--- config.mk ---
export PLATFORM = ihp-sg13g2
export DESIGN_NAME = mem_port_arbiter_flat
export DESIGN_NICKNAME = d
export VERILOG_FILES = /design/src/rtl/mem_port_arbiter_if.sv /design/src/rtl/mem_port_arbiter.sv /design/src/flat_wrapper.sv
export SDC_FILE = /design/constraint.sdc
export NUM_CORES = 1
export LEC_CHECK = 0
export BUFFER_PORTS_ARGS = -buffer_cell sg13g2_buf_1
export CAP_MARGIN = 0
export CELL_PAD_IN_SITES_DETAIL_PLACEMENT = 1
export CELL_PAD_IN_SITES_GLOBAL_PLACEMENT = 1
export CORE_MARGIN = 17
export CORE_UTILIZATION = 40
export CTS_CLUSTER_DIAMETER = 50
export CTS_CLUSTER_SIZE = 8
export DETAILED_ROUTE_END_ITERATION = 6
export PLACE_DENSITY_LB_ADDON = 0.1
export REMOVE_ABC_BUFFERS = 1
export SLEW_MARGIN = 20
export SYNTH_ARGS = -nofsm -noshare
export SYNTH_HDL_FRONTEND = slang
export SYNTH_SLANG_ARGS = --single-unit
--- constraint.sdc ---
create_clock -name clk -period 1.7 [get_ports clk]
set_input_delay 0.085 -clock clk [delete_from_list [all_inputs] [get_ports clk]]
set_output_delay 0.085 -clock clk [all_outputs]
set_load 0.005 [all_outputs]
--- src/rtl/mem_port_arbiter_if.sv ---
// Bus bundle for mem_port_arbiter: fetch requester, data requester and the shared memory port.
// The arbiter uses the slave view; the environment (requesters plus memory) uses the master view.
interface mem_port_arbiter_if #(
  parameter int unsigned ADDR_WIDTH = 10,
  parameter int unsigned DATA_WIDTH = 32
);
  // Instruction-fetch requester
  logic                  if_req;
  logic [ADDR_WIDTH-1:0] if_addr;
  logic [DATA_WIDTH-1:0] if_rdata;
  logic                  if_ready;

  // Load/store requester
  logic                  d_req;
  logic                  d_we;
  logic [ADDR_WIDTH-1:0] d_addr;
  logic [DATA_WIDTH-1:0] d_wdata;
  logic [3:0]            d_be;
  logic [DATA_WIDTH-1:0] d_rdata;
  logic                  d_ready;

  // Unified memory port
  logic                  mem_req;
  logic                  mem_we;
  logic [ADDR_WIDTH-1:0] mem_addr;
  logic [DATA_WIDTH-1:0] mem_wdata;
  logic [3:0]            mem_be;
  logic [DATA_WIDTH-1:0] mem_rdata;
  logic                  mem_ack;

  modport slave (
    input  if_req, if_addr, d_req, d_we, d_addr, d_wdata, d_be, mem_rdata, mem_ack,
    output if_rdata, if_ready, d_rdata, d_ready,
    output mem_req, mem_we, mem_addr, mem_wdata, mem_be
  );

  modport master (
    output if_req, if_addr, d_req, d_we, d_addr, d_wdata, d_be, mem_rdata, mem_ack,
    input  if_rdata, if_ready, d_rdata, d_ready,
    input  mem_req, mem_we, mem_addr, mem_wdata, mem_be
  );
endinterface

--- src/rtl/mem_port_arbiter.sv ---
// Shares one single-port memory between instruction fetch and load/store traffic.
// Data accesses win arbitration, but after MAX_DATA_BURST consecutive data grants taken while
// fetch was waiting, fetch is granted once. Each access runs IDLE -> GNT -> DONE, so a
// zero-wait memory sustains one access every three cycles.
module mem_port_arbiter #(
  parameter int unsigned ADDR_WIDTH     = 10,
  parameter int unsigned DATA_WIDTH     = 32,
  parameter int unsigned MAX_DATA_BURST = 4   // 1..15
) (
  input logic               clk,
  input logic               rst_n,
  mem_port_arbiter_if.slave bus
);

  typedef enum logic [1:0] {StIdle, StGntIf, StGntD, StDone} state_e;

  localparam logic [3:0] MaxBurst = 4'(MAX_DATA_BURST);

  state_e                state_q, state_d;
  logic [3:0]            streak_q, streak_d;
  logic                  data_owner_q, data_owner_d;  // current/last grant belongs to data path
  logic                  mem_req_q, mem_req_d;
  logic                  mem_we_q, mem_we_d;
  logic [ADDR_WIDTH-1:0] mem_addr_q, mem_addr_d;
  logic [DATA_WIDTH-1:0] mem_wdata_q, mem_wdata_d;
  logic [3:0]            mem_be_q, mem_be_d;
  logic [DATA_WIDTH-1:0] if_rdata_q, if_rdata_d;
  logic [DATA_WIDTH-1:0] d_rdata_q, d_rdata_d;

  logic data_wins;

  // Data wins unless fetch is also waiting and the data streak has reached its limit.
  assign data_wins = bus.d_req && (!bus.if_req || (streak_q < MaxBurst));

  // Next-state, arbitration and command/read-data capture.
  always_comb begin
    state_d      = state_q;
    streak_d     = streak_q;
    data_owner_d = data_owner_q;
    mem_req_d    = mem_req_q;
    mem_we_d     = mem_we_q;
    mem_addr_d   = mem_addr_q;
    mem_wdata_d  = mem_wdata_q;
    mem_be_d     = mem_be_q;
    if_rdata_d   = if_rdata_q;
    d_rdata_d    = d_rdata_q;

    case (state_q)
      StIdle: begin
        if (data_wins) begin
          state_d      = StGntD;
          data_owner_d = 1'b1;
          mem_req_d    = 1'b1;
          mem_we_d     = bus.d_we;
          mem_addr_d   = bus.d_addr;
          mem_wdata_d  = bus.d_wdata;
          mem_be_d     = bus.d_be;
          // The streak only counts data grants that made fetch wait.
          streak_d     = bus.if_req ? (streak_q + 4'd1) : 4'd0;
        end else if (bus.if_req) begin
          state_d      = StGntIf;
          data_owner_d = 1'b0;
          mem_req_d    = 1'b1;
          mem_we_d     = 1'b0;
          mem_addr_d   = bus.if_addr;
          mem_wdata_d  = '0;
          mem_be_d     = 4'hF;
          streak_d     = 4'd0;
        end
      end
      StGntIf: begin
        if (bus.mem_ack) begin
          state_d    = StDone;
          mem_req_d  = 1'b0;
          if_rdata_d = bus.mem_rdata;
        end
      end
      StGntD: begin
        if (bus.mem_ack) begin
          state_d   = StDone;
          mem_req_d = 1'b0;
          if (!mem_we_q) begin
            d_rdata_d = bus.mem_rdata;
          end
        end
      end
      StDone: begin
        state_d = StIdle;
      end
      default: begin
        state_d = StIdle;
      end
    endcase
  end

  // State and output registers; reset abandons any access in flight.
  always_ff @(posedge clk or negedge rst_n) begin
    if (!rst_n) begin
      state_q      <= StIdle;
      streak_q     <= 4'd0;
      data_owner_q <= 1'b0;
      mem_req_q    <= 1'b0;
      mem_we_q     <= 1'b0;
      mem_addr_q   <= '0;
      mem_wdata_q  <= '0;
      mem_be_q     <= 4'h0;
      if_rdata_q   <= '0;
      d_rdata_q    <= '0;
    end else begin
      state_q      <= state_d;
      streak_q     <= streak_d;
      data_owner_q <= data_owner_d;
      mem_req_q    <= mem_req_d;
      mem_we_q     <= mem_we_d;
      mem_addr_q   <= mem_addr_d;
      mem_wdata_q  <= mem_wdata_d;
      mem_be_q     <= mem_be_d;
      if_rdata_q   <= if_rdata_d;
      d_rdata_q    <= d_rdata_d;
    end
  end

  assign bus.mem_req   = mem_req_q;
  assign bus.mem_we    = mem_we_q;
  assign bus.mem_addr  = mem_addr_q;
  assign bus.mem_wdata = mem_wdata_q;
  assign bus.mem_be    = mem_be_q;
  assign bus.if_rdata  = if_rdata_q;
  assign bus.d_rdata   = d_rdata_q;
  // Ready pulses are decoded from registered state only, so they last exactly the DONE cycle.
  assign bus.if_ready  = (state_q == StDone) && !data_owner_q;
  assign bus.d_ready   = (state_q == StDone) && data_owner_q;

endmodule

--- src/flat_wrapper.sv ---
// flat-port wrapper written by rule: the top's interface ports become plain ports
module mem_port_arbiter_flat 
#(
  parameter int unsigned ADDR_WIDTH     = 10,
  parameter int unsigned DATA_WIDTH     = 32,
  parameter int unsigned MAX_DATA_BURST = 4           
)
  (clk, rst_n, bus_if_req, bus_if_addr, bus_d_req, bus_d_we, bus_d_addr, bus_d_wdata, bus_d_be, bus_mem_rdata, bus_mem_ack, bus_if_rdata, bus_if_ready, bus_d_rdata, bus_d_ready, bus_mem_req, bus_mem_we, bus_mem_addr, bus_mem_wdata, bus_mem_be);
  mem_port_arbiter_if #(.ADDR_WIDTH(ADDR_WIDTH), .DATA_WIDTH(DATA_WIDTH)) bus_i ();
  input logic clk;
  input logic rst_n;
  input wire logic [$bits(bus_i.if_req)-1:0] bus_if_req;
  input wire logic [$bits(bus_i.if_addr)-1:0] bus_if_addr;
  input wire logic [$bits(bus_i.d_req)-1:0] bus_d_req;
  input wire logic [$bits(bus_i.d_we)-1:0] bus_d_we;
  input wire logic [$bits(bus_i.d_addr)-1:0] bus_d_addr;
  input wire logic [$bits(bus_i.d_wdata)-1:0] bus_d_wdata;
  input wire logic [$bits(bus_i.d_be)-1:0] bus_d_be;
  input wire logic [$bits(bus_i.mem_rdata)-1:0] bus_mem_rdata;
  input wire logic [$bits(bus_i.mem_ack)-1:0] bus_mem_ack;
  output wire logic [$bits(bus_i.if_rdata)-1:0] bus_if_rdata;
  output wire logic [$bits(bus_i.if_ready)-1:0] bus_if_ready;
  output wire logic [$bits(bus_i.d_rdata)-1:0] bus_d_rdata;
  output wire logic [$bits(bus_i.d_ready)-1:0] bus_d_ready;
  output wire logic [$bits(bus_i.mem_req)-1:0] bus_mem_req;
  output wire logic [$bits(bus_i.mem_we)-1:0] bus_mem_we;
  output wire logic [$bits(bus_i.mem_addr)-1:0] bus_mem_addr;
  output wire logic [$bits(bus_i.mem_wdata)-1:0] bus_mem_wdata;
  output wire logic [$bits(bus_i.mem_be)-1:0] bus_mem_be;
  assign bus_i.if_req = bus_if_req;
  assign bus_i.if_addr = bus_if_addr;
  assign bus_i.d_req = bus_d_req;
  assign bus_i.d_we = bus_d_we;
  assign bus_i.d_addr = bus_d_addr;
  assign bus_i.d_wdata = bus_d_wdata;
  assign bus_i.d_be = bus_d_be;
  assign bus_i.mem_rdata = bus_mem_rdata;
  assign bus_i.mem_ack = bus_mem_ack;
  assign bus_if_rdata = bus_i.if_rdata;
  assign bus_if_ready = bus_i.if_ready;
  assign bus_d_rdata = bus_i.d_rdata;
  assign bus_d_ready = bus_i.d_ready;
  assign bus_mem_req = bus_i.mem_req;
  assign bus_mem_we = bus_i.mem_we;
  assign bus_mem_addr = bus_i.mem_addr;
  assign bus_mem_wdata = bus_i.mem_wdata;
  assign bus_mem_be = bus_i.mem_be;
  mem_port_arbiter #(.ADDR_WIDTH(ADDR_WIDTH), .DATA_WIDTH(DATA_WIDTH), .MAX_DATA_BURST(MAX_DATA_BURST)) u_core (.clk(clk), .rst_n(rst_n), .bus(bus_i));
endmodule
==> results.ini, run 1 <==
[layout]
drive_above_1_share = 0.0795
synthToLayoutAreaGrowth_pct = 47.9
regArea_um2 = 5780
antenna_cells = 0
multi_input_area_um2 = 2630
fillers = 1364
final_core_util = 0.610
design_area_um2 = 13600
fin_nets = 878

[yosys]
ys_types = 28
ys_seq_elements = 118
synth_area_um2 = 9190
syn_area_per_cell_um2 = 22.5
synth_flop_cell = dfrbpq_1
synth_seq_area_share = 0.629
synthesis.instances = 408
yosys_warnings = 1

[drt]
drc = 0
wire_per_inst_um = 31.7
vias = 4492
drt_first_pass_iters = 5
dr.first_iter.drc_count = 207
vias_per_cell = 5.67
ant_nets = 0
routed_wl_mm = 25.1

[hold_path]
hold_path_depth = 3
holdCritStartpoint = bus_d_req
hp-class = primary input to flip-flop
min_to = u_core.bus.mem_we

[status]
status = finished, violations left
violations = hold timing, fanout limit

[die]
coreArea_um2 = 22300
start_util = 0.412
ioPinCount = 208
rows = 39
die_w_um = 186
tap_cells = 0
die-area_um2 = 34400
die_y_um = 186

[sta]
finalCritPeriodShare = 0.751
fmaxAchievable_mhz = 784
slew_headroom = 0.839
rsz0062_at_grt = no
drv_fanout = 1
setup_violations = 0
maxSlewViolCount = 0
finClkSkew_ns = 0.00568
fin_crit_ns = 1.28
hold_viol_final = 1
worstMarginPinSlew_ns = 0.404
holdWs_ns = -0.00227

[global_routing]
grt_pass1_vias = 5056
antenna_found_initial = 0
grt_max_degree = 17
gr-total-overflow = 0
grt_first_pass_wirelength_mm = 38.1
grt_util_metal2 = 0.251
grt.busiest_layer = Metal2
grt_util_all_layers = 0.0985
metal4_usage = 0
use_metal3 = 0.153

[clock_tree]
clk_path_buf_depth = 3
root_buffer = buf_8
clock_latency_ns = 0.36
cts_buffers = 49
htree_levels = 5
cts_tree = done
path_clk_slew_ns = 0.02
clock_sinks = 118
cts_setup_buffers = 0
cts_resized = 0

[worst_setup_path]
end_kind = flip-flop
worstSetupStartpointType = flip-flop
rr_worst_depth = 6
cp_slowest_cell = dfrbpq_1
critPathTopFamily = buffers and inverters
crit_buf_inv = 3
critical_path_arrival_ns = 1.50
reg2reg_from = u_core.state_q[0]
critical_path.max_stage_delay_ns = 0.21
worstPathCellList = nor2_1 -> buf_1 -> buf_1 -> buf_1 -> nand4_1 -> o21ai_1
critPathMaxFanout = 7
crit_top_cell = buf_1
rrSetupSlack_ns = 0.42
worstPathRequired_ns = 1.93
crit_type = flip-flop to flip-flop
r2r_end = u_core.bus.mem_wdata[8]

[power_and_ir_drop]
p_per_area_nw_per_um2 = 922
leakagePower_nw = 588
finalPower_mw = 12.5
vdd_drop_max_mv = 16.9

[placed_design]
place_hpwl_mm = 18.1
place.gp.congestion = 0.556
placed_cell_area_um2 = 10700
numPortBuffers = 207

[run]
drv_cap = 0

-- registers in the layout, indices dropped and copies added, names as in the netlist --
signal and flops:
u_core.streak_q 3, u_core.bus.d_rdata 32, u_core.bus.mem_wdata 32, u_core.state_q 2
u_core.bus.mem_addr 10, u_core.bus.if_rdata 32, u_core.bus.mem_req 1, u_core.bus.mem_be 4
u_core.data_owner_q 1, u_core.bus.mem_we 1
-- cells by family after synthesis --
logic type             share of synthesized area
AO/OA/AOI/OAI                             0.0850
buffers and inverters                     0.0845
multiplexers                               0.127
flip-flops                                 0.629
AND/OR/NAND/NOR                           0.0746
-- layer usage --
layer	routed length (µm)	share of wire
Metal5	0	0
Metal4	198	0.0079
Metal3	11000	0.44
Metal2	13800	0.55
-- area by class of cell --
class,instances,share of cell area
clock buffers,49,0.111
clock inverters,10,0.00401
inverters,55,0.0220
multi-input cells,206,0.194
flip-flops and latches,118,0.425
repair buffers,354,0.244
-- cells in the final DEF (no fill, tap or decap), types with 3 or more instances in the layout --
cell type | Yosys | routed
buf_1 | 12 | 267
dfrbpq_1 | 118 | 118
dlygate4sd3_1 | 0 | 80
inv_1 | 55 | 65
mux2_1 | 62 | 62
o21ai_1 | 46 | 46
nand4_1 | 33 | 33
buf_8 | 8 | 33
buf_16 | 3 | 16
a22oi_1 | 15 | 15
and2_1 | 12 | 12
a221oi_1 | 10 | 10
buf_2 | 4 | 5
nor2_1 | 3 | 3
and3_1 | 3 | 3
a21o_1 | 3 | 3
-- worst max-delay path by stage --
stage                            startpoint  slack, ns  depth (start not counted)                  endpoint
after global routing      u_core.state_q[0]       0.30                          6   u_core.bus.mem_wdata[8]
after floorplan           u_core.state_q[0]      -0.08                          3        u_core.bus.mem_req
after detailed placement  u_core.state_q[1]       0.44                          4    u_core.bus.d_rdata[31]
after CTS                 u_core.state_q[0]       0.45                          6  u_core.bus.mem_wdata[30]
final                     u_core.state_q[0]       0.42                          6   u_core.bus.mem_wdata[8]
after global placement    u_core.state_q[1]       0.45                          4    u_core.bus.d_rdata[31]
-- what timing repair did --
action | in CTS | in global routing
endpoints found under the hold margin | 112 | 0
endpoints found under the setup margin | 0 | 0
hold buffers | 80 | 0
-- worst min-delay path, cell delays in order --
cell	delay [ns]
buf_1	0.12
nand4_1	0.07
o21ai_1	0.05
-- through the flow --
stage | setup slack, ns | TNS (ns) | cells | hold slack [ns]
6_report | 0.424 | 0 | 792 | -0.00227
5_1_grt | 0.301 | 0 | 792 | 0.0117
3_3_place_gp | 0.453 | 0 | 653 | 0.249
4_1_cts | 0.445 | 0 | 792 | 0.000108
2_1_floorplan | -0.0828 | -1.41 | 379 | 0.182
3_5_place_dp | 0.440 | 0 | 653 | 0.254
-- synth_stat cells, types with 2 or more instances --
cell type | number | area (µm²)
a21o_1 | 3 | 38.1
a21oi_1 | 2 | 18.1
a221oi_1 | 10 | 145
a22oi_1 | 15 | 163
and2_1 | 12 | 109
and3_1 | 3 | 38.1
buf_1 | 12 | 87.1
buf_16 | 3 | 136
buf_2 | 4 | 36.3
buf_4 | 2 | 29.0
buf_8 | 8 | 189
dfrbpq_1 | 118 | 5780
inv_1 | 55 | 299
mux2_1 | 62 | 1120
mux2_2 | 2 | 39.9
nand2_1 | 2 | 14.5
nand2_2 | 2 | 21.8
nand2b_1 | 2 | 18.1
nand3b_1 | 2 | 25.4
nand4_1 | 33 | 359
nor2_1 | 3 | 21.8
nor2b_2 | 2 | 25.4
o21ai_1 | 46 | 417
-- power by group --
part           switching [mW]  internal (mW)
Clock                    1.12           2.80
Combinational            1.25           1.34
Sequential              0.481           5.55
(Power assumes the default switching activity.)
==> inputs of run 2 (changes only) <==
- clock period: 1.7 -> 1.3 ns (I/O delays scaled with it)
==> results.ini, run 2 (synthesis results as in run 1) <==
[clock_tree]
cts_setup_buffers = 0  ; unchanged
htree_levels = 5  ; unchanged
clk_path_buf_depth = 3  ; unchanged
path_clk_slew_ns = 0.02  ; about the same
clock_sinks = 118  ; unchanged
hold_buffers = 81  ; +1.3%
clock_latency_ns = 0.38  ; +0.02 ns
cts_resized = 0  ; unchanged
root_buffer = buf_8
cts_tree = done
cts_buffers = 49  ; unchanged

[worst_setup_path]
worstPathRequired_ns = 1.52  ; -0.41 ns
end_kind = flip-flop
critical_path.max_stage_delay_ns = 0.36  ; +0.15 ns
critPathMaxFanout = 8  ; +1
crit_type = primary input to flip-flop
critical_path_arrival_ns = 1.34  ; -0.16 ns
worstSetupStartpointType = primary input
cp_slowest_cell = dlygate4sd3_1
crit_top_cell = buf_1
worstPathCellList = dlygate4sd3_1 -> buf_1 -> buf_1 -> buf_1 -> buf_1 -> nand4_1 -> o21ai_1
rr_worst_depth = 5  ; -1

[die]
coreArea_um2 = 22300  ; unchanged
die_y_um = 186  ; unchanged
die_w_um = 186  ; unchanged
ioPinCount = 208  ; unchanged
rows = 39  ; unchanged
die-area_um2 = 34400  ; unchanged
tap_cells = 0  ; unchanged
start_util = 0.412  ; unchanged

[power_and_ir_drop]
intPower_mw = 12.8  ; +32%
leakagePower_nw = 585  ; -0.53%
switchingPower_mw = 3.68  ; +29%
seq_power_share = 0.478  ; -0.003
p_per_area_nw_per_um2 = 1200  ; +30%
clock_power_share = 0.310  ; -0.003
combPwrFrac = 0.211  ; +0.005
switching_share = 0.224  ; -0.00335
vdd_drop_max_mv = 10.0  ; -41%

[layout]
synthToLayoutAreaGrowth_pct = 49.5
multi_input_area_um2 = 2630  ; unchanged
fin_nets = 880  ; +0.23%
design_area_um2 = 13700  ; +1.1%
final_common_cell = buf_1
final_core_util = 0.616  ; +0.00651
layout_common_cells = buf_1 (253), dfrbpq_1 (118), dlygate4sd3_1 (82)
regArea_um2 = 5780  ; unchanged
antenna_cells = 0  ; unchanged
drive_above_1_share = 0.0970  ; +0.0174
fillers = 1318  ; -3.4%

[sta]
slew_headroom = 0.848  ; +0.00922
finClkSkew_ns = 0.0189  ; +0.0133 ns
worstMarginPinSlew_ns = 0.381  ; -0.0231 ns
setup_violations = 0  ; unchanged
holdWs_ns = 0.0128  ; +0.0151 ns
fin_crit_ns = 1.12
hold_viol_final = 0  ; -1
drv_fanout = 1  ; unchanged
maxSlewViolCount = 0  ; unchanged
finalCritPeriodShare = 0.865
rsz0062_at_grt = no
tns_ns = 0  ; unchanged
fmaxAchievable_mhz = 889

[hold_path]
hold_path_depth = 4  ; +1
hp-class = primary input to flip-flop

[placed_design]
numPortBuffers = 207  ; unchanged
place.gp.congestion = 0.562  ; +1.2%
place_hpwl_mm = 17.8  ; -1.6%
placed_cell_area_um2 = 10800  ; +1.0%

[status]
status = finished, violations left
violations = fanout limit

[drt]
top_layer = Metal5
vias = 4430  ; -1.4%
ant_nets = 0  ; unchanged
route.metal3.wl_mm = 10.7  ; -3.0%
wl_metal4_um = 195  ; -1.5%
wire_per_inst_um = 30.8  ; -2.8%
dr.first_iter.drc_count = 210  ; +1.4%
wl_metal2_mm = 13.5  ; -2.3%
vias_per_cell = 5.58  ; -1.6%
drt_first_pass_iters = 4  ; -1
drc = 0  ; unchanged
routed_wl_mm = 24.4  ; -2.6%

[run]
drv_cap = 0  ; unchanged

[global_routing]
gr-total-overflow = 0  ; unchanged
grt_pass1_vias = 4962  ; -1.9%
grt_max_degree = 17  ; unchanged
antenna_found_initial = 0  ; unchanged
grt_first_pass_wirelength_mm = 36.7  ; -3.8%
grt_util_all_layers = 0.0948  ; -0.00369

==> run 2: layer usage <==
metal	vias to the layer above	GRT usage
Metal1	2305	-
Metal3	47	0.147
Metal4	2	0
Metal5	-	0
Metal2	2076	0.242
==> run 2: critical path: cells and delay by family <==
| kind | cells | cell delay [ns] |
|---|---|---|
| buffers and inverters | 5 | 1.02 |
| AO/OA/AOI/OAI | 1 | 0.08 |
| AND/OR/NAND/NOR | 1 | 0.17 |
==> run 2: path summary, 6_finish.rpt <==
| check | from | to | slack [ns] |
|---|---|---|---|
| max reg2reg | u_core.state_q[1] | u_core.bus.d_rdata[31] | 0.18 |
| min in group asynchronous | rst_n | u_core.bus.mem_wdata[18] | 0.06 |
| max in group asynchronous | rst_n | u_core.bus.d_rdata[16] | 0.78 |
| min | bus_d_addr[2] | u_core.bus.mem_addr[2] | 0.01 |
| min reg2reg | u_core.bus.mem_be[0] | u_core.bus.mem_be[0] | 0.29 |
| max | bus_d_req | u_core.bus.mem_wdata[3] | 0.18 |
==> run 2: per-stage QoR <==
| step | total power, mW | worst slack (ns) | instances |
|---|---|---|---|
| 2_1_floorplan | 9.35 | -0.483 | 379 |
| 3_3_place_gp | 11.1 | 0.215 | 653 |
| 3_5_place_dp | 11.2 | 0.167 | 653 |
| 4_1_cts | 16.5 | 0.172 | 793 |
| 5_1_grt | 17.2 | 0.0464 | 794 |
| 6_report | 16.4 | 0.176 | 794 |
==> run 2: layout make-up <==
cell class / count / share of cell area
clock buffer: 49 / 0.110
clock inverter: 10 / 0.00396
inverter: 55 / 0.0218
multi-input combinational: 206 / 0.192
sequential: 118 / 0.421
timing repair buffer: 356 / 0.252
==> run 2: power by group through the flow <==
stage          clock (mW)  combinational [mW]  sequential (mW)
6_report             5.10                3.47             7.86
3_5_place_dp            0                3.32             7.89
5_1_grt              5.37                3.84             7.99
4_1_cts              5.14                3.52             7.87
2_1_floorplan           0                1.58             7.77
3_3_place_gp            0                3.22             7.88
==> inputs of run 3 (changes only) <==
- ABC_AREA: unset -> 1
- clock period: 1.3 -> 1.35 ns (I/O delays scaled with it)
==> results.ini, run 3 <==
[clock_tree]
root_buffer = buf_8
clk_path_buf_depth = 3  ; unchanged
path_clk_slew_ns = 0.02  ; about the same
clock_latency_ns = 0.36  ; -0.02 ns
clock_sinks = 118  ; unchanged
htree_levels = 5  ; unchanged
cts_buffers = 49  ; unchanged
cts_tree = done

[placed_design]
numPortBuffers = 207  ; unchanged
place.gp.congestion = 0.578  ; +2.8%
place_hpwl_mm = 17.6  ; -0.99%
dp_slack_ns = 0.220  ; +0.0524 ns

[yosys]
yosysTopAreaCell = dfrbpq_1
ys_top_cells_by_area = dfrbpq_1 (64%), nand2_1 (11%), o21ai_1 (10%)
yosys_warnings = 1  ; unchanged
synth_top_area_frac = 0.643  ; +0.0137
synth_seq_area_share = 0.643  ; +0.0137
synth_flop_cell = dfrbpq_1
yosysMostFrequentCell = nand2_1
syn_area_per_cell_um2 = 17.5  ; -22%
synth_area_um2 = 8990  ; -2.1%
ys_seq_elements = 118  ; unchanged
ys_types = 19  ; -32%
synth_common_cells = nand2_1 (140), dfrbpq_1 (118), o21ai_1 (99)
synthesis.instances = 515  ; +26%

[sta]
holdWs_ns = 0.0346  ; +0.0218 ns
setup_violations = 0  ; unchanged
hold_viol_final = 0  ; unchanged
fmaxAchievable_mhz = 817
maxSlewViolCount = 0  ; unchanged
tns_ns = 0  ; unchanged
fin_crit_ns = 1.22
rsz0062_at_grt = no
fin_ws_ns = 0.127  ; -0.0489 ns
drv_fanout = 1  ; unchanged
finalCritPeriodShare = 0.906
worstMarginPinSlew_ns = 0.294  ; -0.0869 ns
slew_headroom = 0.883  ; +0.0346
finClkSkew_ns = 0.00695  ; -0.0120 ns

[die]
die_y_um = 184  ; -0.88%
ioPinCount = 208  ; unchanged
die-area_um2 = 33800  ; -1.7%
tap_cells = 0  ; unchanged
start_util = 0.409  ; -0.00360
coreArea_um2 = 22000  ; -1.3%
rows = 39  ; unchanged
die_w_um = 184  ; -0.88%

[run]
drv_cap = 0  ; unchanged

[power_and_ir_drop]
vdd_drop_max_mv = 42.5  ; +320%
leakagePower_nw = 537  ; -8.2%
p_per_area_nw_per_um2 = 1110  ; -7.0%

[hold_path]
hp-class = primary input to flip-flop

[drt]
dr.first_iter.drc_count = 226  ; +7.6%
vias = 4860  ; +9.7%
routed_wl_mm = 25.6  ; +4.7%
drc = 0  ; unchanged
drt_first_pass_iters = 4  ; unchanged
vias_per_cell = 5.33  ; -4.5%
wire_per_inst_um = 28.1  ; -8.8%
ant_nets = 0  ; unchanged

[worst_setup_path]
crit_type = flip-flop to flip-flop
critPathTopFamily = buffers and inverters
crit_top_cell = nor2_2
end_kind = flip-flop
worstSetupStartpointType = flip-flop
worstPathCellList = nor2_2 -> inv_1 -> nor2_2 -> buf_8 -> nand3_1 -> dlygate4sd3_1 -> nand2_1
crit_buf_inv = 3  ; -2
critical_path_arrival_ns = 1.47  ; +0.13 ns
worstPathRequired_ns = 1.59  ; +0.07 ns
critical_path.max_stage_delay_ns = 0.40  ; +0.04 ns
critPathMaxFanout = 8  ; unchanged
cp_slowest_cell = dlygate4sd3_1

[global_routing]
grt_max_degree = 17  ; unchanged
antenna_found_initial = 0  ; unchanged
grt_util_all_layers = 0.102  ; +0.00730
grt_first_pass_wirelength_mm = 39.3  ; +7.2%
gr-total-overflow = 0  ; unchanged
grt_pass1_vias = 5358  ; +8.0%

[status]
violations = fanout limit
status = finished, violations left

[layout]
drive_above_1_share = 0.0746  ; -0.0224
synthToLayoutAreaGrowth_pct = 53.2
final_common_cell = buf_1
layout_common_cells = buf_1 (259), nand2_1 (139), dfrbpq_1 (118)
fin_nets = 998  ; +13%
antenna_cells = 0  ; unchanged

[run 3: stage by stage]
stage / instances / cell area, µm² / total power, mW / utilization
after floorplan: 488 / 8650 / 8.53 / -
after global placement: 761 / 10700 / 10.0 / 0.487
after detailed placement: 761 / 10700 / 10.2 / 0.487
after CTS: 911 / 13800 / 15.3 / 0.625
after global routing: 912 / 13800 / 16.1 / 0.626
final: 912 / 13800 / 15.3 / 0.626
[run 3: logic make-up after synthesis]
group,share of synthesized area
xor gates and xnor gates,0.00323
DFF,0.643
AOI/OAI and AO/OA,0.104
buffers and inverters,0.0843
and+or+nand+nor,0.166
[run 3: area by class of cell]
cell class | count | area, µm²
timing repair buffer | 365 | 3570
clock buffer | 49 | 1500
inverter | 76 | 419
clock inverter | 10 | 54.4
sequential | 118 | 5780
fill | 1417 | 8220
multi-input combinational | 294 | 2460
[run 3: report_power, final]
part           switching (mW)  internal [mW]  total, mW
clock network            1.40           3.53       4.92
registers               0.590           6.86       7.45
logic                    1.66           1.29       2.96
[run 3: routing by layer]
metal / global-route usage / share of wire / up-vias / wire (µm)
Metal4: 0 / 0.0098 / 0 / 250
Metal1: - / - / 2506 / -
Metal3: 0.159 / 0.44 / 61 / 11200
Metal5: 0 / 0 / - / 0
Metal2: 0.261 / 0.55 / 2293 / 14100
[run 3: repair_timing]
item | in CTS | in global routing
hold endpoints to repair | 114 | 0
resized for setup | 0 | 1
setup endpoints to repair | 0 | 3
hold buffers | 91 | 0
setup buffers | 0 | 2
[run 3: final timing paths]
check	cells after the start	to	startpoint	slack [ns]
setup / recovery	7	u_core.bus.mem_addr[0]	u_core.state_q[1]	0.13
hold / removal	3	u_core.bus.mem_we	bus_d_req	0.03
min in group asynchronous	2	u_core.bus.if_rdata[28]	rst_n	0.22
setup reg to reg	7	u_core.bus.mem_addr[0]	u_core.state_q[1]	0.13
hold reg to reg	2	u_core.bus.if_rdata[4]	u_core.bus.if_rdata[4]	0.29
max in group asynchronous	3	u_core.bus.if_rdata[12]	rst_n	0.86
[run 3: tightest hold or removal path, cell delays in order]
cell     delay (ns)
buf_1          0.13
nand3_1        0.10
o21ai_1        0.06
